### config.mk
export PLATFORM = ihp-sg13g2
export DESIGN_NAME = calc_seq_unit_flat
export DESIGN_NICKNAME = d
export VERILOG_FILES = /design/src/rtl/calc_seq_unit_if.sv /design/src/rtl/calc_seq_unit.sv /design/src/flat_wrapper.sv
export SDC_FILE = /design/constraint.sdc
export NUM_CORES = 1
export LEC_CHECK = 0
export ABC_CLOCK_PERIOD_IN_PS = 2800
export BUFFER_PORTS_ARGS = -buffer_cell sg13g2_buf_2
export CORE_MARGIN = 20
export CORE_UTILIZATION = 58
export CTS_CLUSTER_SIZE = 6
export DETAILED_ROUTE_END_ITERATION = 12
export MAX_ROUTING_LAYER = Metal4
export PLACE_DENSITY_LB_ADDON = 0.3
export SLEW_MARGIN = 0
export SYNTH_ARGS = -nofsm -noshare
export SYNTH_HDL_FRONTEND = slang
export SYNTH_SLANG_ARGS = --single-unit
### constraint.sdc
create_clock -name clk -period 2.8 [get_ports clk]
set_clock_uncertainty 0.15 [all_clocks]
set_input_delay 0 -clock clk [delete_from_list [all_inputs] [get_ports clk]]
set_output_delay 0 -clock clk [all_outputs]
set_load 0.01 [all_outputs]
### src/rtl/calc_seq_unit_if.sv
// Operand/result handshake bundle for calc_seq_unit.
// master: operand source + result consumer side; slave: the calculator.
interface calc_seq_unit_if #(
    parameter int unsigned WIDTH = 8
);
    localparam int unsigned RES_W = 2 * WIDTH;

    logic             in_valid;
    logic             in_ready;
    logic [1:0]       op;
    logic [WIDTH-1:0] a;
    logic [WIDTH-1:0] b;
    logic             out_valid;
    logic             out_ready;
    logic [RES_W-1:0] result;
    logic             err;
    logic             busy;

    modport master (
        output in_valid,
        output op,
        output a,
        output b,
        output out_ready,
        input  in_ready,
        input  out_valid,
        input  result,
        input  err,
        input  busy
    );

    modport slave (
        input  in_valid,
        input  op,
        input  a,
        input  b,
        input  out_ready,
        output in_ready,
        output out_valid,
        output result,
        output err,
        output busy
    );
endinterface

### src/rtl/calc_seq_unit.sv
// calc_seq_unit: handshaked sum / product / sum+product / product-over-sum unit.
// ADD, MUL and NET complete at the accept edge; RATIO runs a restoring
// divider producing one quotient bit per cycle, MSB first.
// Build option: define CALC_DIV_EN to build the RATIO divider. Without it,
// op=3 completes immediately with result=0, err=1.
module calc_seq_unit #(
    parameter int unsigned WIDTH = 8
) (
    input  logic            clk,
    input  logic            rst_n,
    calc_seq_unit_if.slave  bus
);
    localparam int unsigned RES_W = 2 * WIDTH;
    localparam int unsigned DVS_W = WIDTH + 1;
    localparam int unsigned TRL_W = WIDTH + 2;
    localparam int unsigned CNT_W = $clog2(RES_W + 1);

    localparam logic [1:0] OP_ADD   = 2'd0;
    localparam logic [1:0] OP_MUL   = 2'd1;
    localparam logic [1:0] OP_NET   = 2'd2;
    localparam logic [1:0] OP_RATIO = 2'd3;

    typedef enum logic [1:0] {
        S_IDLE = 2'd0,
        S_DIV  = 2'd1,
        S_DONE = 2'd2
    } state_t;

    state_t           state_q, state_d;
    logic [RES_W-1:0] result_q, result_d;
    logic             err_q, err_d;
    logic             in_ready_q, in_ready_d;
    logic             out_valid_q, out_valid_d;
    logic             busy_q, busy_d;

    logic [RES_W-1:0] sum_c;
    logic [RES_W-1:0] prod_c;
    logic [RES_W-1:0] net_c;
    logic             accept_c;

`ifdef CALC_DIV_EN
    // Divider datapath: dq holds the unshifted dividend bits in its upper
    // part and the quotient bits collected so far in its lower part.
    logic [RES_W-1:0] dq_q, dq_d;
    logic [DVS_W-1:0] rem_q, rem_d;
    logic [DVS_W-1:0] dvs_q, dvs_d;
    logic [CNT_W-1:0] cnt_q, cnt_d;
    logic [TRL_W-1:0] trial_c;
    logic [DVS_W-1:0] diff_c;
    logic             qbit_c;
    logic [RES_W-1:0] dq_next_c;
    logic             div_zero_c;
`endif

    // Operand arithmetic, zero-extended so nothing can truncate.
    always_comb begin
        sum_c    = RES_W'(bus.a) + RES_W'(bus.b);
        prod_c   = RES_W'(bus.a) * RES_W'(bus.b);
        net_c    = prod_c + sum_c;
        accept_c = bus.in_valid && in_ready_q;
    end

`ifdef CALC_DIV_EN
    // One restoring-division step: shift in the next dividend bit, try subtract.
    always_comb begin
        trial_c    = {rem_q, dq_q[RES_W-1]};
        qbit_c     = (trial_c >= TRL_W'(dvs_q));
        diff_c     = DVS_W'(trial_c - TRL_W'(dvs_q));
        dq_next_c  = {dq_q[RES_W-2:0], qbit_c};
        div_zero_c = (bus.a == '0) && (bus.b == '0);
    end
`endif

    // Next-state, datapath and registered-output logic.
    always_comb begin
        state_d  = state_q;
        result_d = result_q;
        err_d    = err_q;
`ifdef CALC_DIV_EN
        dq_d     = dq_q;
        rem_d    = rem_q;
        dvs_d    = dvs_q;
        cnt_d    = cnt_q;
`endif

        unique case (state_q)
            S_IDLE: begin
                if (accept_c) begin
                    state_d = S_DONE;
                    err_d   = 1'b0;
                    unique case (bus.op)
                        OP_ADD: result_d = sum_c;
                        OP_MUL: result_d = prod_c;
                        OP_NET: result_d = net_c;
                        OP_RATIO: begin
`ifdef CALC_DIV_EN
                            if (div_zero_c) begin
                                result_d = '1;
                                err_d    = 1'b1;
                            end else begin
                                state_d = S_DIV;
                                dq_d    = prod_c;
                                rem_d   = '0;
                                dvs_d   = DVS_W'(bus.a) + DVS_W'(bus.b);
                                cnt_d   = CNT_W'(RES_W);
                            end
`else
                            result_d = '0;
                            err_d    = 1'b1;
`endif
                        end
                        default: result_d = '0;
                    endcase
                end
            end

            S_DIV: begin
`ifdef CALC_DIV_EN
                rem_d = qbit_c ? diff_c : trial_c[DVS_W-1:0];
                dq_d  = dq_next_c;
                cnt_d = cnt_q - CNT_W'(1);
                if (cnt_q == CNT_W'(1)) begin
                    state_d  = S_DONE;
                    result_d = dq_next_c;
                    err_d    = 1'b0;
                end
`else
                state_d = S_IDLE;
`endif
            end

            S_DONE: begin
                if (bus.out_ready) begin
                    state_d = S_IDLE;
                end
            end

            default: state_d = S_IDLE;
        endcase

        in_ready_d  = (state_d == S_IDLE);
        out_valid_d = (state_d == S_DONE);
        busy_d      = (state_d != S_IDLE);
    end

    // State and output registers.
    always_ff @(posedge clk or negedge rst_n) begin
        if (!rst_n) begin
            state_q     <= S_IDLE;
            result_q    <= '0;
            err_q       <= 1'b0;
            in_ready_q  <= 1'b1;
            out_valid_q <= 1'b0;
            busy_q      <= 1'b0;
        end else begin
            state_q     <= state_d;
            result_q    <= result_d;
            err_q       <= err_d;
            in_ready_q  <= in_ready_d;
            out_valid_q <= out_valid_d;
            busy_q      <= busy_d;
        end
    end

`ifdef CALC_DIV_EN
    // Divider working registers; a reset discards any partial quotient.
    always_ff @(posedge clk or negedge rst_n) begin
        if (!rst_n) begin
            dq_q  <= '0;
            rem_q <= '0;
            dvs_q <= '0;
            cnt_q <= '0;
        end else begin
            dq_q  <= dq_d;
            rem_q <= rem_d;
            dvs_q <= dvs_d;
            cnt_q <= cnt_d;
        end
    end
`endif

    assign bus.in_ready  = in_ready_q;
    assign bus.out_valid = out_valid_q;
    assign bus.result    = result_q;
    assign bus.err       = err_q;
    assign bus.busy      = busy_q;

endmodule

### src/flat_wrapper.sv
// flat-port wrapper written by rule: the top's interface ports become plain ports
module calc_seq_unit_flat 
#(
    parameter int unsigned WIDTH = 8
)
  (clk, rst_n, bus_in_valid, bus_op, bus_a, bus_b, bus_out_ready, bus_in_ready, bus_out_valid, bus_result, bus_err, bus_busy);
  calc_seq_unit_if #(.WIDTH(WIDTH)) bus_i ();
  input  logic clk;
  input  logic rst_n;
  input wire logic [$bits(bus_i.in_valid)-1:0] bus_in_valid;
  input wire logic [$bits(bus_i.op)-1:0] bus_op;
  input wire logic [$bits(bus_i.a)-1:0] bus_a;
  input wire logic [$bits(bus_i.b)-1:0] bus_b;
  input wire logic [$bits(bus_i.out_ready)-1:0] bus_out_ready;
  output wire logic [$bits(bus_i.in_ready)-1:0] bus_in_ready;
  output wire logic [$bits(bus_i.out_valid)-1:0] bus_out_valid;
  output wire logic [$bits(bus_i.result)-1:0] bus_result;
  output wire logic [$bits(bus_i.err)-1:0] bus_err;
  output wire logic [$bits(bus_i.busy)-1:0] bus_busy;
  assign bus_i.in_valid = bus_in_valid;
  assign bus_i.op = bus_op;
  assign bus_i.a = bus_a;
  assign bus_i.b = bus_b;
  assign bus_i.out_ready = bus_out_ready;
  assign bus_in_ready = bus_i.in_ready;
  assign bus_out_valid = bus_i.out_valid;
  assign bus_result = bus_i.result;
  assign bus_err = bus_i.err;
  assign bus_busy = bus_i.busy;
  calc_seq_unit #(.WIDTH(WIDTH)) u_core (.clk(clk), .rst_n(rst_n), .bus(bus_i));
endmodule
==> key figures, run 1 <==
Outcome
  • Outcome: finished, final reports clean

Cells and area
  • FF/Latch Area: 930.8 um2
  • Fillcell total: 657
  • Multi-input logic area: 0.006421 mm2
  • Final nets: 963
  • Proportion of layout cells with a drive suffix above 1: 0.1128
  • Layout area overhead: 25.73%
  • Finished Cell Area: 0.01000 mm2
  • Utilization after layout: 0.7561
  • Number of diodes: 0

Detailed routing
  • Vias: 5696
  • Post-DR vias/cell: 6.060
  • Metal4 wire len: 1646 um
  • Detail Route Metal3 WL: 6865 um
  • First DRT Iteration DRCs: 372
  • DRC Markers: 0
  • WL Metal2: 10210 um
  • Post-route ant nets: 0
  • Routed len/inst: 19.92 um
  • DRT Wirelength: 18720 um
  • TritonRoute pass-1 iters: 5

Timing
  • Hold Vio Cnt, Final: 0
  • Final worst-path cycle share: 0.9750
  • Fin worst setup slack: 70.08 ps
  • Min cycle time layout: 2730 ps
  • Pins over their fanout limit: 0
  • Fmax: 0.3663 GHz
  • Slew Limit Headroom: 0.8898
  • Fin Setup TNS: 0 ps
  • Worst-margin pin slew: 276.2 ps
  • Hold WS: 61.02 ps
  • RSZ-0062 raised after global routing: yes
  • Final setup violation count: 0
  • Slew Viols, Final: 0

Die
  • Core Area: 0.01323 mm2
  • Die height: 157.1 um
  • Die ar.: 0.02468 mm2
  • Tap cells: 0
  • I/O pin count: 42
  • Cell Rows: 30
  • Initial Util: 0.6014
  • Die X: 157.1 um

Global route
  • Number of global-route vias before repair: 5203
  • Initial antenna violation count: 0
  • Largest net degree at the start of global routing: 9
  • First-pass GRT wire length: 29220 um
  • Overall overflow remaining after global route: 0
  • Total track usage: 0.1341

Clock tree
  • CTS Sinks: 19
  • CTS tree: built
  • Clock latency on the worst-skew pair: 180 ps
  • CTS root buf: buf_4
  • Clock transition at path regs: 40 ps
  • CTS buffer count: 5
  • Max Buffers Root-to-Sink: 2
  • Htree depth: 2

Synthesis
  • Seq/Total Area, Yosys: 0.1170
  • Cell taking the most area after synthesis: xnor2_1
  • Compound-Gate Fraction of Synth Area: 0.2385
  • Avg Inst Size Synth: 11.16 um2
  • Synth Flop Type: dfrbpq_1
  • Post-Synthesis Cell Area: 0.007954 mm2
  • Post-synthesis simple-gate area fraction: 0.3201
  • Mapped Nets: 735
  • Xor/xnor share of the synthesized area: 0.2154
  • Ranking of synthesized cells by area: xnor2_1, dfrbpq_1, nand2_1
  • Count leader, synth: nand2_1
  • Distinct cells, synth: 32
  • Share of the synthesized area in the top cell type: 0.1643
  • Mapped Cells: 713
  • Commonest cells in the netlist: nand2_1, xnor2_1, o21ai_1
  • Mux cell area share after synthesis: 0.02509
  • Largest family of logic cells by synthesized area: simple AND/OR/NAND/NOR gates
  • Synth Warn #: 1
  • Yosys reg bits: 19

Critical path
  • CP max FO: 6
  • Worst EP required: 2710 ps
  • Endpoint type of the worst setup path: flop
  • Critical path arrival: 2640 ps
  • Worst setup SP type: input port
  • Reg2reg path depth: 6
  • Critical Setup Path Class: in2reg
  • R2R Setup Slk: 1580 ps
  • R2R Path Start: u_core.bus.busy
  • RR Endpoint: u_core.bus.result[3]

Pwr
  • P per Cell Area: 271.3 mW/mm2
  • Leakage power: 262.1 nW
  • Max rail drop VDD: 0.007658 V

Min path
  • Hold path startpoint: bus_op[1]
  • Hold Path Sink: u_core.bus.err
  • Hold WC Path Type: in2reg
  • Hold Path Depth: 4

Place
  • HPWL Detailed: 14850 um
  • Setup slack at placement: -150.7 ps
  • Placed inst area: 0.009261 mm2
  • Number of buffers added on ports: 41
  • Placer Congestion: 0.6286

Flow run
  • Max-cap violations: 0
timing repair:
action / in CTS / in global routing
setup buffers: 0 / 41
hold buffers: 5 / 0
hold endpoints to repair: 9 / 0
resized for setup: 0 / 55
setup endpoints to repair: 0 / 7
cells in the final DEF, fill, tap and decap left out, types with 5 or more instances in the layout:
cell,synthesis,final
nand2b_1,14,14
dlygate4sd3_1,0,5
nand3b_1,8,8
inv_1,26,27
mux2_1,11,10
and3_1,11,11
nand3_1,19,19
nor3_1,14,14
nand2_2,1,6
buf_4,0,11
xnor2_1,90,90
a21o_1,25,24
a221oi_1,15,15
or2_1,12,12
nor2_1,55,55
buf_2,12,65
nor2b_1,12,12
buf_8,0,7
dfrbpq_1,19,19
buf_1,45,195
o21ai_1,68,68
nand2_1,101,96
and2_1,19,16
a22oi_1,25,25
xor2_1,28,28
a21oi_2,2,5
a21oi_1,49,46
nand4_1,20,20
layout make-up:
cell class                 instances  area share
multi-input combinational        609      0.6421
timing repair buffer             280      0.2429
sequential                        19     0.09307
inverter                          26     0.01415
clock buffer                       5    0.007257
clock inverter                     1   0.0005443
kinds of logic (layout without fill, tap and decap cells):
logic type,count (synthesis),count (layout)
AOI/OAI and AO/OA,184,184
DFF,19,19
and+or+nand+nor,296,296
buffers and inverters,85,312
muxes,11,11
xor gates and xnor gates,118,118
routing by layer:
metal,track usage,part of all wire
Metal3,0.1305,0.37
Metal2,0.2664,0.55
Metal4,0.006391,0.088
Metal5,-,0
state kept, by name (all words and copies together), names as in the netlist:
register             cells
u_core.bus.err           1
u_core.bus.busy          1
u_core.bus.result       16
u_core.bus.in_ready      1
stage by stage:
step,total power [mW],instances
2_1_floorplan,1.824,713
3_3_place_gp,2.356,888
3_5_place_dp,2.436,888
4_1_cts,2.576,899
5_1_grt,2.937,940
6_report,2.713,940
power by group:
group          total (mW)  internal, mW  switching (mW)
combinational        2.01         0.952            1.06
clock               0.124        0.0666          0.0573
sequential          0.580         0.539          0.0413
critical path, cell delays in order:
cell,delay (ps)
buf_16,50
and2_2,100
xnor2_1,120
xor2_1,160
xnor2_1,140
buf_1,110
mux2_1,170
nor4_2,160
xnor2_1,140
buf_1,100
a221oi_1,70
buf_2,110
o21ai_1,100
buf_4,130
a21o_1,100
and3_1,130
a21o_1,130
nand4_1,170
buf_1,130
nor2_1,80
xnor2_1,100
a22oi_1,70
a21oi_1,80
worst max path at each step:
stage                        start               endpoint  slack [ps]  cells past startpoint
after floorplan           bus_b[2]  u_core.bus.result[14]           5                     19
after global placement    bus_a[3]  u_core.bus.result[14]         -30                     20
after detailed placement  bus_a[4]  u_core.bus.result[15]        -150                     20
after CTS                 bus_a[4]  u_core.bus.result[15]          40                     20
after global routing      bus_b[3]  u_core.bus.result[14]        -120                     23
final                     bus_a[3]  u_core.bus.result[13]          70                     23
Note: power is estimated with default switching activity, not from simulation.
==> inputs of run 2 (changes only) <==
Settings changed: CELL_PAD_IN_SITES_DETAIL_PLACEMENT set to 0, CELL_PAD_IN_SITES_GLOBAL_PLACEMENT set to 1, CORE_UTILIZATION 58 to 43.
==> key figures, run 2 (synthesis gave the netlist of run 1 again) <==
Outcome
  • Outcome: finished, final reports clean

Die
  • Die X: 176.0 um (+12%)
  • Initial Util: 0.4426 (-0.1588)
  • Core Area: 0.01797 mm2 (+36%)
  • Die height: 176.0 um (+12%)
  • Die ar.: 0.03098 mm2 (+26%)
  • Tap cells: 0 (unchanged)
  • Cell Rows: 35 (+17%)
  • I/O pin count: 42 (unchanged)

Cells and area
  • Utilization after layout: 0.5930 (-0.1631)
  • Commonest non-fill, non-tap cell in the layout: buf_1
  • Final nets: 1002 (+4.0%)
  • Number of diodes: 0 (unchanged)
  • Proportion of layout cells with a drive suffix above 1: 0.1348 (+0.02207)
  • Most frequent cells in the layout: buf_1, nand2_1, xnor2_1
  • Fin cells: 979 (+4.1%)
  • Finished Cell Area: 0.01066 mm2 (+6.6%)
  • Layout area overhead: 33.99%
  • Max FFs per register: 16 (unchanged)

Timing
  • Fmax: 0.3667 GHz (about the same)
  • RSZ-0062 raised after global routing: yes
  • Min cycle time layout: 2727 ps (-2.635 ps)
  • Fin Setup TNS: 0 ps (unchanged)
  • Hold Vio Cnt, Final: 0 (unchanged)
  • Hold WS: 28.86 ps (-32.16 ps)
  • Worst-margin pin slew: 318.6 ps (+42.38 ps)
  • Final worst-path cycle share: 0.9740 (about the same)
  • Fin worst setup slack: 72.71 ps (+2.635 ps)
  • Slew Viols, Final: 0 (unchanged)
  • Slew Limit Headroom: 0.8729 (-0.01690)
  • Pins over their fanout limit: 0 (unchanged)
  • Final setup violation count: 0 (unchanged)

Pwr
  • Tot Pwr: 2.863 mW (+5.5%)
  • Max rail drop VDD: 0.005596 V (-27%)
  • Leakage power: 514.1 nW (+96%)
  • P per Cell Area: 268.6 mW/mm2 (-0.97%)

Place
  • Placer Congestion: 0.6099 (-3.0%)
  • Placed Cells incl. Taps: 921 (+3.7%)
  • Number of buffers added on ports: 41 (unchanged)
  • HPWL Detailed: 15270 um (+2.8%)
  • Placed inst area: 0.009549 mm2 (+3.1%)
  • Setup slack at placement: -196.7 ps (-45.93 ps)

Critical path
  • Critical Path Max Stage Delay: 170 ps (about the same)
  • Worst EP required: 2710 ps (about the same)
  • Slowest CP cell: a221oi_1
  • R2R Path Start: u_core.bus.busy
  • Critical Setup Path Class: in2reg
  • Crit-path cells: buf_2 > buf_8 > buf_2 > inv_1 > mux2_1 > a221oi_1 > o21ai_1 > buf_2 > xor2_1 > xnor2_1 > buf_2 > buf_1 > xnor2_1 > and2_1 > or3_1 > nand4_1 > nand4_1 > buf_4 > o21ai_1 > a21o_1 > nand3_1 > and2_1 > a221oi_1 > inv_1
  • CP max FO: 8 (+2)
  • Crit-path most repeated cell: buf_2
  • Critical path arrival: 2640 ps (about the same)
  • WP buf/inv: 9 (+3)
  • Worst setup SP type: input port
  • CP delay by family, top: buffers and inverters
  • CP startpoint: bus_a[2]
  • Endpoint type of the worst setup path: flop

Detailed routing
  • DRT Wirelength: 18970 um (+1.3%)
  • Post-DR vias/cell: 5.728 (-5.5%)
  • DRC Markers: 0 (unchanged)
  • First DRT Iteration DRCs: 267 (-28%)
  • Detail Route Metal3 WL: 7743 um (+13%)
  • TritonRoute pass-1 iters: 4 (-1)
  • Vias: 5608 (-1.5%)
  • Metal4 wire len: 745 um (-55%)
  • WL Metal2: 10480 um (+2.6%)
  • Post-route ant nets: 0 (unchanged)
  • Routed len/inst: 19.37 um (-2.7%)

Global route
  • Number of global-route vias before repair: 5314 (+2.1%)
  • First-pass GRT wire length: 29890 um (+2.3%)
  • Total track usage: 0.1072 (-0.02685)
  • Overall overflow remaining after global route: 0 (unchanged)
  • Largest net degree at the start of global routing: 9 (unchanged)
  • Initial antenna violation count: 0 (unchanged)

Clock tree
  • CTS Sinks: 19 (unchanged)
  • CTS tree: built
  • CTS root buf: buf_4
  • CTS buffer count: 5 (unchanged)
  • Clock transition at path regs: 40 ps (about the same)
  • Clock latency on the worst-skew pair: 180 ps (about the same)
  • Max Buffers Root-to-Sink: 2 (unchanged)
  • Htree depth: 2 (unchanged)

Min path
  • Hold WC Path Type: in2reg
  • Hold path startpoint: bus_op[1]

Flow run
  • Max-cap violations: 0 (unchanged)
[run 2: cell count changes in the layout (fill, tap and decap cells not counted), sizes merged]
cell / change
buf: +39
[run 2: layout make-up]
type,instances,area [um2]
inverters,26,141.5
clock inverters,1,5.443
multi-input cells,609,6470
flip-flops and latches,19,930.8
clock buffers,5,72.58
fillers,1069,7314
repair buffers,319,3037
[run 2: path summary, 6_finish.rpt]
| path | slack, ps | cells past startpoint | to |
|---|---|---|---|
| worst max-delay path | 70 | 24 | u_core.bus.result[15] |
| worst min-delay path | 30 | 4 | u_core.bus.result[1] |
| worst max register to register | 1380 | 6 | u_core.bus.result[1] |
| worst min register to register | 150 | 2 | u_core.bus.result[0] |
| max in group asynchronous | 1970 | 3 | u_core.bus.result[3] |
| min in group asynchronous | 240 | 2 | u_core.bus.result[7] |
[run 2: what timing repair did]
action / 4_1_cts / 5_1_grt
hold endpoints to repair: 6 / 0
setup endpoints to repair: 2 / 8
pin swaps: 1 / 81
setup buffers: 0 / 49
gates resized for setup: 0 / 92
hold buffers: 5 / 0
[run 2: worst register-to-register path, stage by stage (launching register included)]
cell	delay, ps
dfrbpq_1	190
inv_1	70
and3_1	210
buf_1	170
buf_1	160
buf_1	170
mux2_1	180
[run 2: per-layer routing]
metal | track usage | up-vias | share of wire
Metal5 | - | - | 0
Metal4 | 0.0007335 | 0 | 0.039
Metal3 | 0.1176 | 148 | 0.41
Metal2 | 0.2001 | 2470 | 0.55
Metal1 | - | 2990 | -
[run 2: power breakdown]
| group | switching (mW) | internal [mW] | total [mW] |
|---|---|---|---|
| combinational | 1.10 | 1.06 | 2.16 |
| sequential | 0.0381 | 0.539 | 0.577 |
| clock | 0.0551 | 0.0665 | 0.122 |
| total | 1.20 | 1.67 | 2.86 |
==> inputs of run 3 (changes only) <==
Settings changed: CORE_UTILIZATION 43 to 35.
==> key figures, run 3 (synthesis gave the netlist of run 1 again) <==
Detailed routing
  • DRC Markers: 0 (unchanged)
  • TritonRoute pass-1 iters: 4 (unchanged)
  • Post-DR vias/cell: 5.751 (+0.39%)
  • Vias: 5601 (-0.12%)
  • DRT Wirelength: 19240 um (+1.5%)
  • Post-route ant nets: 0 (unchanged)
  • First DRT Iteration DRCs: 255 (-4.5%)
  • Routed len/inst: 19.76 um (+2.0%)

Clock tree
  • CTS buffer count: 5 (unchanged)
  • Htree depth: 2 (unchanged)
  • Max Buffers Root-to-Sink: 2 (unchanged)
  • CTS root buf: buf_8
  • Clock transition at path regs: 20 ps (-20 ps)
  • CTS Sinks: 19 (unchanged)
  • Clock latency on the worst-skew pair: 140 ps (-40 ps)
  • CTS tree: built

Cells and area
  • Fillcell total: 1474 (+38%)
  • Proportion of layout cells with a drive suffix above 1: 0.1160 (-0.01882)
  • Layout area overhead: 29.52%
  • Commonest non-fill, non-tap cell in the layout: buf_1
  • Number of diodes: 0 (unchanged)
  • Most frequent cells in the layout: buf_1, nand2_1, xnor2_1
  • Max FFs per register: 16 (unchanged)
  • Finished Cell Area: 0.01030 mm2 (-3.3%)
  • Final nets: 997 (-0.50%)

Place
  • HPWL Detailed: 16150 um (+5.8%)
  • Number of buffers added on ports: 41 (unchanged)
  • Placed inst area: 0.009649 mm2 (+1.0%)
  • Placer Congestion: 0.6295 (+3.2%)

Timing
  • Hold Vio Cnt, Final: 0 (unchanged)
  • Final worst-path cycle share: 0.9952 (+0.02119)
  • Fmax: 0.3589 GHz (-2.1%)
  • Slew Viols, Final: 0 (unchanged)
  • Slew Limit Headroom: 0.8857 (+0.01272)
  • Min cycle time layout: 2787 ps (+59.32 ps)
  • Worst-margin pin slew: 286.7 ps (-31.90 ps)
  • Fin Setup TNS: 0 ps (unchanged)
  • RSZ-0062 raised after global routing: yes
  • Final setup violation count: 0 (unchanged)
  • Pins over their fanout limit: 0 (unchanged)

Die
  • Cell Rows: 39 (+11%)
  • Die height: 190.8 um (+8.4%)
  • Die X: 190.8 um (+8.4%)
  • Die ar.: 0.03639 mm2 (+17%)
  • I/O pin count: 42 (unchanged)
  • Core Area: 0.02215 mm2 (+23%)
  • Initial Util: 0.3591 (-0.08347)
  • Tap cells: 0 (unchanged)

Critical path
  • Critical path arrival: 2650 ps (about the same)
  • CP max FO: 8 (unchanged)
  • Endpoint type of the worst setup path: flop
  • Worst EP required: 2670 ps (-40 ps)
  • Worst setup SP type: input port
  • Critical Setup Path Class: in2reg

Global route
  • First-pass GRT wire length: 31550 um (+5.5%)
  • Total track usage: 0.09609 (-0.01113)
  • Grt Metal3 use: 0.1085 (-0.009124)
  • Initial antenna violation count: 0 (unchanged)
  • Gr busiest metal: Metal2
  • Overall overflow remaining after global route: 0 (unchanged)
  • Largest net degree at the start of global routing: 9 (unchanged)
  • Metal4 Use GR: 0.002343 (+0.001609)
  • Number of global-route vias before repair: 5557 (+4.6%)
  • Grt Metal2 use: 0.1737 (-0.02635)

Pwr
  • Sw power: 1.160 mW (-3.0%)
  • Sw Share: 0.4143 (-0.003334)
  • Max rail drop VDD: 0.006359 V (+14%)
  • Sequential fraction of design power: 0.208 (+0.006)
  • Comb power frac: 0.720 (-0.036)
  • Pint: 1.638 mW (-1.7%)
  • Clock share of power: 0.072 (+0.029)
  • P per Cell Area: 271.7 mW/mm2 (+1.1%)
  • Leakage power: 778.1 nW (+51%)

Flow run
  • Max-cap violations: 0 (unchanged)

Outcome
  • Outcome: finished, final reports clean

Min path
  • Hold WC Path Type: in2reg
-- run 3: layout make-up --
class,count,area (um2),area share
multi-input combinational,609,6445,0.6256
sequential,19,930.8,0.09035
clock buffer,5,117.9,0.01145
clock inverter,1,5.443,0.0005284
timing repair buffer,314,2662,0.2584
inverter,26,141.5,0.01374
-- run 3: layer usage --
| layer | routed length [um] | vias to the layer above |
|---|---|---|
| Metal2 | 10460 | 2512 |
| Metal5 | 0 | - |
| Metal1 | - | 2966 |
| Metal3 | 8181 | 123 |
| Metal4 | 603 | 0 |
-- run 3: path summary, 6_finish.rpt --
check | from | to | slack (ps) | cells after the start
max | bus_a[2] | u_core.bus.result[14] | 10 | 23
min | bus_op[0] | u_core.bus.result[14] | 3 | 4
max reg2reg | u_core.bus.busy | u_core.bus.result[1] | 1390 | 6
min reg2reg | u_core.bus.err | u_core.bus.err | 150 | 2
max in group asynchronous | rst_n | u_core.bus.result[1] | 1940 | 3
min in group asynchronous | rst_n | u_core.bus.result[7] | 270 | 2
-- run 3: critical path: stages --
cell      delay [ps]
buf_2             80
buf_2            130
nand2_1          100
xor2_1           130
xnor2_1          140
buf_1            100
nand4_1           40
buf_2             90
nand2_1           70
a221oi_1         290
nand2_1          120
xnor2_1          160
buf_1            100
a221oi_1         190
nand3_1          150
nand4_1           80
buf_1            110
xnor2_1          100
inv_1             60
nand3b_1         120
and3_1           110
o21ai_1           90
a22oi_1           60
-- run 3: power groups by stage --
stage                     registers [mW]  logic [mW]  clock network (mW)
after floorplan                    0.601        1.22                   0
after detailed placement           0.585        1.92                   0
after global placement             0.580        1.88                   0
after global routing               0.592        2.25               0.217
final                              0.581        2.02               0.202
after CTS                          0.583        1.95               0.206
-- run 3: timing repair --
| action | 4_1_cts | 5_1_grt |
|---|---|---|
| pin swaps | 9 | 52 |
| gates resized for setup | 4 | 46 |
| hold buffers | 4 | 0 |
| endpoints found under the setup margin | 4 | 8 |
| endpoints found under the hold margin | 6 | 0 |
| setup buffers | 8 | 18 |
-- run 3: stage by stage --
step | cells | total power, mW | hold slack (ps) | utilization | setup WS [ps]
finish | 974 | 2.799 | 2.847 | 0.4651 | 13.39
global route | 974 | 3.062 | 37.11 | 0.4651 | -261.4
CTS | 956 | 2.740 | 7.395 | 0.4473 | 1.422
detailed placement | 938 | 2.503 | 9.961 | 0.4357 | -252.5
global placement | 938 | 2.461 | 2.324 | 0.4357 | -140.1
floorplan | 713 | 1.824 | -67.81 | - | 5.288
